`src/rtl/sort_pkg.sv`:
```
// Shared types and defaults for the streaming insertion sorter.
package sort_pkg;

  localparam int SORT_W  = 6;
  localparam int SORT_N  = 5;
  localparam int SORT_IW = $clog2(SORT_N);

  typedef enum logic {
    LOAD  = 1'b0,
    DRAIN = 1'b1
  } sort_state_t;

  // Index width that never collapses to zero bits.
  function automatic int idx_w(input int n);
    return (n > 1) ? $clog2(n) : 1;
  endfunction

endpackage

```
`src/rtl/sort_stream_if.sv`:
```
// Sample-in / sorted-out handshake bundle for sort_stream.
interface sort_stream_if
  import sort_pkg::*;
#(
  parameter int W = SORT_W
);

  logic         in_valid;
  logic [W-1:0] in_num;
  logic         in_ready;
  logic         out_valid;
  logic [W-1:0] out_num;
  logic         out_median;
  logic         out_last;
  logic         out_ready;

  modport master (
    output in_valid,
    output in_num,
    output out_ready,
    input  in_ready,
    input  out_valid,
    input  out_num,
    input  out_median,
    input  out_last
  );

  modport slave (
    input  in_valid,
    input  in_num,
    input  out_ready,
    output in_ready,
    output out_valid,
    output out_num,
    output out_median,
    output out_last
  );

endinterface

```
`src/rtl/sort_insert_slot.sv`:
```
// One slot of the ascending insertion array: picks its next value from
// itself, its left neighbour or the incoming sample.
module sort_insert_slot
  import sort_pkg::*;
#(
  parameter int W = SORT_W
) (
  input  logic [W-1:0] own_val,
  input  logic [W-1:0] left_val,
  input  logic [W-1:0] new_val,
  input  logic         valid,
  input  logic         left_valid,
  output logic [W-1:0] next_val
);

  logic new_lt_left;
  logic new_lt_own;

  assign new_lt_left = new_val < left_val;
  assign new_lt_own  = new_val < own_val;

  // An empty slot acts as +inf, so it receives the sample or the shifted
  // neighbour; slots past the fill point (left not valid) never change.
  // Equal values do not compare less, which keeps ties in arrival order.
  always_comb begin
    next_val = own_val;
    if (left_valid && new_lt_left) begin
      next_val = left_val;
    end else if (left_valid && (!valid || new_lt_own)) begin
      next_val = new_val;
    end
  end

endmodule

```
`src/rtl/sort_stream.sv`:
```
// Serial sorter: loads N samples into an ascending array, then streams
// them out smallest first with median and last-of-frame flags.
//
//   state | meaning
//   ------+-----------------------------------------------------------
//   LOAD  | in_ready high; each accepted sample is inserted in order
//   DRAIN | out_valid high; arr[rd_idx] presented until out_ready
module sort_stream
  import sort_pkg::*;
#(
  parameter int W = SORT_W,
  parameter int N = SORT_N
) (
  input logic         clk,
  input logic         rst,
  sort_stream_if.slave bus
);

  localparam int IW = idx_w(N);
  localparam logic [IW-1:0] MED_IDX  = IW'(N / 2);
  localparam logic [IW-1:0] LAST_IDX = IW'(N - 1);

  sort_state_t   state;
  logic [IW-1:0] wr_cnt;
  logic [IW-1:0] rd_idx;
  logic [W-1:0]  arr     [N];
  logic [W-1:0]  arr_nxt [N];

  for (genvar i = 0; i < N; i++) begin : g_slot
    logic [W-1:0] left_val;
    logic         left_valid;
    logic         slot_valid;

    // Slot 0 sees an implicit -inf neighbour: zero never exceeds a sample.
    if (i == 0) begin : g_head
      assign left_val   = '0;
      assign left_valid = 1'b1;
    end else begin : g_body
      assign left_val   = arr[i-1];
      assign left_valid = IW'(i - 1) < wr_cnt;
    end

    assign slot_valid = IW'(i) < wr_cnt;

    sort_insert_slot #(
      .W (W)
    ) u_slot (
      .own_val    (arr[i]),
      .left_val   (left_val),
      .new_val    (bus.in_num),
      .valid      (slot_valid),
      .left_valid (left_valid),
      .next_val   (arr_nxt[i])
    );
  end

  always_ff @(posedge clk) begin
    if (rst) begin
      state  <= LOAD;
      wr_cnt <= '0;
      rd_idx <= '0;
      for (int i = 0; i < N; i++) begin
        arr[i] <= '0;
      end
    end else begin
      case (state)
        LOAD: begin
          if (bus.in_valid) begin
            arr <= arr_nxt;
            if (wr_cnt == LAST_IDX) begin
              wr_cnt <= '0;
              state  <= DRAIN;
            end else begin
              wr_cnt <= wr_cnt + 1'b1;
            end
          end
        end
        DRAIN: begin
          if (bus.out_ready) begin
            if (rd_idx == LAST_IDX) begin
              rd_idx <= '0;
              state  <= LOAD;
            end else begin
              rd_idx <= rd_idx + 1'b1;
            end
          end
        end
        default: state <= LOAD;
      endcase
    end
  end

  // Ready is masked by rst so a source never sees a handshake being reset away.
  assign bus.in_ready   = (state == LOAD) && !rst;
  assign bus.out_valid  = (state == DRAIN);
  assign bus.out_num    = arr[rd_idx];
  assign bus.out_median = (state == DRAIN) && (rd_idx == MED_IDX);
  assign bus.out_last   = (state == DRAIN) && (rd_idx == LAST_IDX);

endmodule

```
`src/flat_wrapper.sv`:
```
// flat-port wrapper written by rule: the top's interface ports become plain ports
module sort_stream_flat import sort_pkg::*;
#(
  parameter int W = SORT_W,
  parameter int N = SORT_N
)
  (clk, rst, bus_in_valid, bus_in_num, bus_out_ready, bus_in_ready, bus_out_valid, bus_out_num, bus_out_median, bus_out_last);
  sort_stream_if #(.W(W)) bus_i ();
  input logic clk;
  input logic rst;
  input wire logic [$bits(bus_i.in_valid)-1:0] bus_in_valid;
  input wire logic [$bits(bus_i.in_num)-1:0] bus_in_num;
  input wire logic [$bits(bus_i.out_ready)-1:0] bus_out_ready;
  output wire logic [$bits(bus_i.in_ready)-1:0] bus_in_ready;
  output wire logic [$bits(bus_i.out_valid)-1:0] bus_out_valid;
  output wire logic [$bits(bus_i.out_num)-1:0] bus_out_num;
  output wire logic [$bits(bus_i.out_median)-1:0] bus_out_median;
  output wire logic [$bits(bus_i.out_last)-1:0] bus_out_last;
  assign bus_i.in_valid = bus_in_valid;
  assign bus_i.in_num = bus_in_num;
  assign bus_i.out_ready = bus_out_ready;
  assign bus_in_ready = bus_i.in_ready;
  assign bus_out_valid = bus_i.out_valid;
  assign bus_out_num = bus_i.out_num;
  assign bus_out_median = bus_i.out_median;
  assign bus_out_last = bus_i.out_last;
  sort_stream #(.W(W), .N(N)) u_core (.clk(clk), .rst(rst), .bus(bus_i));
endmodule
```
`config.mk`:
```
export PLATFORM = asap7
export DESIGN_NAME = sort_stream_flat
export DESIGN_NICKNAME = d
export VERILOG_FILES = /design/src/rtl/sort_pkg.sv /design/src/rtl/sort_stream_if.sv /design/src/rtl/sort_insert_slot.sv /design/src/rtl/sort_stream.sv /design/src/flat_wrapper.sv
export SDC_FILE = /design/constraint.sdc
export NUM_CORES = 1
export LEC_CHECK = 0
export BUFFER_PORTS_ARGS = -buffer_cell BUFx2_ASAP7_75t_R
export CORE_UTILIZATION = 60
export CORNER = WC
export CTS_CLUSTER_DIAMETER = 15
export DETAILED_ROUTE_END_ITERATION = 16
export GPL_ROUTABILITY_DRIVEN = 0
export GPL_TIMING_DRIVEN = 0
export PLACE_DENSITY = 0.8
export SYNTH_ARGS = -nofsm -noshare
export SYNTH_HDL_FRONTEND = slang
export SYNTH_HIERARCHICAL = 1
export SYNTH_MINIMUM_KEEP_SIZE = 0
export SYNTH_SLANG_ARGS = --single-unit
```
`constraint.sdc`:
```
# times in ps, capacitances in fF
create_clock -name clk -period 590 [get_ports clk]
set_input_delay 29.5 -clock clk [delete_from_list [all_inputs] [get_ports clk]]
set_output_delay 29.5 -clock clk [all_outputs]
set_load 1 [all_outputs]
```
==> results.ini, run 1 <==
[timing]
slew_viol_final = 0
skew_ps = 9.102
setup_tns_ps = 0
max_freq_mhz = 1731
finalSetupViolations = 0
maxSlewHeadroom_pct = 31.22
period_minus_slack_ps = 577.8
timing.hold.ws_ps = 18.37
hold_viol_final = 0
worstMarginPinSlew_ps = 220.1
period_share_pct = 97.94
rsz0062_at_grt = no
fin_ws_ps = 12.17

[global_route]
grt_max_degree = 26
track_usage_pct = 11.36
grt_pass1_vias = 4640
grt_pass1_wl_mm = 2.250
overflow = 0

[clocking]
numCtsBuffers = 5
path_clk_slew_ps = 60
cts_tree = built
cts_root_buf = BUFx2
clock_path_buffers = 2
clock-sinks = 37
htreeDepth = 2
clk_latency_ps = 84

[worst_setup_path]
r2r-start = u_core/wr_cnt[2]
worstPathArrival_ps = 662
cp-start-kind = flip-flop
worstPathRequired_ps = 674
critical_path_class = reg2reg
critPathMaxFanout = 10
worst_setup_path_end_kind = flip-flop
cp-startpoint = u_core/wr_cnt[2]

[synth]
synth_xor_area_share_pct = 2.711
postSynth.asyncResetShare_pct = 0
ys_ff_latch = 37
synth.most_common_cell = INVx1
synth_compound_area_share_pct = 45.66
yosysTopAreaCell = DFFHQNx1
synth_comb_area_leader = compound AO/OA/AOI/OAI gates
synth_area_um2 = 65.07
synthAdderAreaFrac_pct = 0
yosys.area_share.simple_pct = 19.49
synthFlopType = DFFHQNx1
synth.yosys.warnings = 38
syn_inst = 547
synth_top_area_share_pct = 16.58
ys_seq_area_share_pct = 16.58
ys_types = 34
syn_area_per_cell_um2 = 0.1190
synth_commonest_cells = INVx1 (78), OA211x2 (53), AND2x2 (44)
synth.area.top_cells = DFFHQNx1 (17%), OA211x2 (9.5%), OA22x2 (7.8%), BUFx6f (6.7%), AND2x2 (5.9%)

[finish]
area_delta_synth_final_pct = 8.783
n_antenna_cell = 0
final_util_pct = 66.54
nets = 606
drive_gt1_share_pct = 53.60
multi_input_area_um2 = 44.18
seq_area_um2 = 10.79
fillers = 625
postLayoutCellArea_um2 = 70.79
fin_cells = 673

[floorplan]
rows = 38
io_pins = 20
die_y_um = 12.41
fp.dieW_um = 12.41
die_area_um2 = 154.1
coreArea_um2 = 106.4
floorplan.initialDensity_pct = 61.17

[placement]
dp.final_hpwl_mm = 1.055
place_inst = 662
port_buffers = 19
dpl_worst_slack_ps = -18.84
postPlaceCellArea_um2 = 69.55

[power_and_ir_drop]
p_total_mw = 0.1951
power_density_mw_per_mm2 = 2756
power_leakage_nw = 938.0
vdd_drop_max_v = 0.002324

[detailed_routing]
drt_pass1_iterations = 4
vias_per_cell = 7.688
ant_nets = 0
vias = 5174
drt_iter0_markers = 128
drc_errors = 0
routed_wl_mm = 1.412
wl_per_cell_um = 2.098

[worst_hold_path]
min_path_type = in2reg
hold_start = bus_out_ready

[job]
cap_violations = 0

[run_status]
status = complete, no violations

-- critical path, stage by stage (launching register included) --
cell      delay (ps)
DFFHQNx1          85
BUFx3             43
INVx2             39
AO21x2            66
OA21x2            38
OA211x2           59
OA22x2            52
AO21x1            38
OA22x2            41
OR2x2             35
OA211x2           54
BUFx6f            27
-- state kept, by name (all words and copies together), names as in the netlist --
register,cells
u_core/bus.out_valid,1
u_core/rd_idx,3
u_core/wr_cnt,3
u_core/arr,6
u_core/g_slot.left_val,24
-- layout make-up --
class                   instances  share of cell area [%]
plain buffers                  46                   8.177
clock buffers                   7                   1.298
clock inverters                 1                  0.1030
inverters                      91                   6.014
multi-input cells             371                   62.41
flip-flops and latches         37                   15.24
well taps                      76                   3.131
tie cells                      22                   1.359
repair buffers                 22                   2.266
-- power breakdown --
group          total [mW]  internal (mW)  leakage (nW)  switching [mW]
clock              0.0440         0.0230          17.6          0.0209
combinational      0.0851         0.0458           819          0.0385
sequential         0.0660         0.0632           102         0.00264
-- cell families (layout without fill, tap and decap cells) --
| group | count (synthesis) | count (layout) |
|---|---|---|
| XOR/XNOR | 11 | 11 |
| AND/OR/NAND/NOR | 136 | 136 |
| buffers and inverters | 137 | 167 |
| AO/OA/AOI/OAI | 224 | 224 |
| flip-flops | 37 | 37 |
| other | 2 | 22 |
-- routing by layer --
layer	GRT usage, %	vias up	wire length, um
M1	-	2012	-
M2	26.48	2852	563
M3	24.49	297	722
M4	2.000	13	115
M5	1.633	0	10
M6	0	0	0
M7	0	-	0
-- cells in the final DEF, fill, tap and decap left out, types with 6 or more instances in the layout --
cell      count
AO22x1       15
OR2x2        25
AO221x1      15
NOR2x1        9
XNOR2x2      11
OA211x2      53
AND3x1        9
OAI21x1      10
BUFx2        38
AND2x2       44
OA22x2       35
DFFHQNx1     37
AO32x1        6
AO21x1       37
INVx1        77
INVx2         9
NAND2x1      22
OR2x4         9
TIELOx1      18
INVx3         6
AO31x2       15
BUFx6f       30
AND4x1        6
OA21x2       20
OA31x2       15
-- worst paths after layout --
path	slack [ps]	endpoint	cells after the start
setup / recovery	12	u_core/g_slot[4].left_val[0]	11
hold / removal	18	u_core/rd_idx[2]	4
setup reg to reg	12	u_core/g_slot[4].left_val[0]	11
hold reg to reg	127	u_core/rd_idx[2]	3
-- what timing repair did --
action | CTS | global route
setup buffers | 0 | 0
hold buffers | 2 | 1
endpoints found under the setup margin | 10 | 0
gates resized for setup | 2 | 0
hold endpoints to repair | 1 | 1
(Power assumes the default switching activity.)
==> run 2: changes to the inputs <==
Settings changed: CAP_MARGIN set to 20, REMOVE_ABC_BUFFERS set to 1.
Clock period 590 ps to 690 ps, I/O delays scaled along.
==> run 2 against run 1 <==
Net effect: wire length shrank 8.3%; critical endpoint is now u_core/g_slot[4].left_val[4]; clock power shrank 15%; final cell count shrank 6.4%.
==> results.ini, run 2 (same netlist as run 1, synthesis figures left out) <==
[run_status]
status = complete, no violations

[worst_setup_path]
crit_buf_inv = 1  ; -2
worstPathArrival_ps = 697  ; +34 ps
worst_setup_path_end_kind = flip-flop
path_cells = INVx1 > AO21x1 > OA21x2 > OA211x2 > OA22x2 > AO21x1 > OA22x2 > OR2x2 > OA211x2
slowest_delay_ps = 128  ; +43 ps
crit_slowest_cell = DFFHQNx1
critPathMaxFanout = 10  ; unchanged
worstPathRequired_ps = 773  ; +99 ps
cp_top_family = compound AO/OA/AOI/OAI gates
critical_path_class = reg2reg
cp-start-kind = flip-flop

[timing]
setup_tns_ps = 0  ; unchanged
max_freq_mhz = 1630  ; -5.8%
fin_ws_ps = 76.48  ; +64.31 ps
skew_ps = 10.03  ; +0.9297 ps
finalSetupViolations = 0  ; unchanged
period_share_pct = 88.92  ; -9.0 points
slew_viol_final = 0  ; unchanged
rsz0062_at_grt = no
period_minus_slack_ps = 613.5  ; +35.69 ps
hold_viol_final = 0  ; unchanged
worstMarginPinSlew_ps = 228.4  ; +8.255 ps
maxSlewHeadroom_pct = 28.64  ; -2.6 points
timing.hold.ws_ps = 9.427  ; -8.947 ps

[power_and_ir_drop]
power_leakage_nw = 784.9  ; -16%
p_total_mw = 0.1579  ; -19%
vdd_drop_max_v = 0.002641  ; +14%
power_density_mw_per_mm2 = 2412  ; -12%

[floorplan]
rows = 38  ; unchanged
die_y_um = 12.41  ; unchanged
coreArea_um2 = 106.4  ; unchanged
io_pins = 20  ; unchanged
floorplan.initialDensity_pct = 61.17  ; unchanged
die_area_um2 = 154.1  ; unchanged
fp.dieW_um = 12.41  ; unchanged

[clocking]
htreeDepth = 2  ; unchanged
clock-sinks = 37  ; unchanged
cts_resized = 0  ; -2
cts_setup_buffers = 0  ; unchanged
numCtsBuffers = 5  ; unchanged
cts_tree = built
path_clk_slew_ps = 58  ; -3 ps
clk_latency_ps = 84  ; about the same
clock_path_buffers = 2  ; unchanged
hold_buffers = 2  ; unchanged
cts_root_buf = BUFx2

[global_route]
overflow = 0  ; unchanged
grt_max_degree = 38  ; +46%
grt_pass1_vias = 4392  ; -5.3%
track_usage_pct = 10.39  ; -0.97 points
grt_pass1_wl_mm = 2.087  ; -7.2%

[job]
cap_violations = 0  ; unchanged

[placement]
postPlaceCellArea_um2 = 64.05  ; -7.9%
dp.final_hpwl_um = 923.4  ; -12%
place_inst = 618  ; -6.6%
dpl_worst_slack_ps = 83.44  ; +102.3 ps
port_buffers = 19  ; unchanged

[detailed_routing]
routed_wl_mm = 1.295  ; -8.3%
drt_iter0_markers = 112  ; -13%
ant_nets = 0  ; unchanged
wl_per_cell_um = 2.056  ; -2.0%
vias = 4942  ; -4.5%
drt_pass1_iterations = 4  ; unchanged
vias_per_cell = 7.844  ; +2.0%
drc_errors = 0  ; unchanged

[worst_hold_path]
min_path_type = in2reg

[finish]
area_delta_synth_final_pct = 0.6043
largest_register_ffs = 24  ; unchanged
final_cell_mix = INVx1 (78), OA211x2 (53), AND2x2 (44)
fillers = 556  ; -11%
final_common_cell = INVx1
drive_gt1_share_pct = 49.64  ; -4.0 points
postLayoutCellArea_um2 = 65.46  ; -7.5%
n_antenna_cell = 0  ; unchanged
fin_cells = 630  ; -6.4%
final_util_pct = 61.54  ; -5.0 points
nets = 563  ; -7.1%

run 2: cell count changes in the layout (fill, tap and decap cells not counted), sizes merged:
cell and change:
INV +1, BUF -44
run 2: worst paths after layout:
kind | start | to | cells after the start | slack [ps]
worst max-delay path | u_core/wr_cnt[2] | u_core/g_slot[4].left_val[4] | 9 | 76
worst max register to register | u_core/wr_cnt[2] | u_core/g_slot[4].left_val[4] | 9 | 76
worst min register to register | u_core/g_slot[3].left_val[1] | u_core/g_slot[3].left_val[1] | 2 | 126
worst min-delay path | rst | u_core/rd_idx[2] | 4 | 9
run 2: per-layer routing:
| metal | global-route usage (%) | vias up | routed length, um |
|---|---|---|---|
| M7 | 0 | - | 0 |
| M6 | 0 | 0 | 0 |
| M5 | 1.415 | 0 | 11 |
| M4 | 1.684 | 14 | 120 |
| M3 | 22.09 | 295 | 646 |
| M2 | 24.79 | 2707 | 516 |
| M1 | - | 1926 | - |
run 2: cell type report:
type / instances / area [um2] / share of cell area [%]
inverter: 91 / 4.243 / 6.481
tap: 76 / 2.216 / 3.385
clock buffer: 6 / 0.8019 / 1.225
timing repair buffer: 25 / 2.114 / 3.229
sequential: 37 / 10.79 / 16.48
tie: 22 / 0.9623 / 1.470
clock inverter: 2 / 0.1750 / 0.2673
multi-input combinational: 371 / 44.16 / 67.46
run 2: worst reg2reg max path: cells and delay by family, from the launching register on:
family,cells,stage delay [ps]
AO/OA/AOI/OAI,7,373
flip-flops,1,128
buffers and inverters,1,80
AND/OR/NAND/NOR,1,35
run 2: where the power goes:
| part | internal (mW) | leakage, nW | switching [mW] | total (mW) |
|---|---|---|---|---|
| registers | 0.0541 | 102 | 0.00208 | 0.0562 |
| clock network | 0.0185 | 17.4 | 0.0188 | 0.0373 |
| logic | 0.0328 | 666 | 0.0309 | 0.0643 |
| total | 0.105 | 785 | 0.0518 | 0.158 |
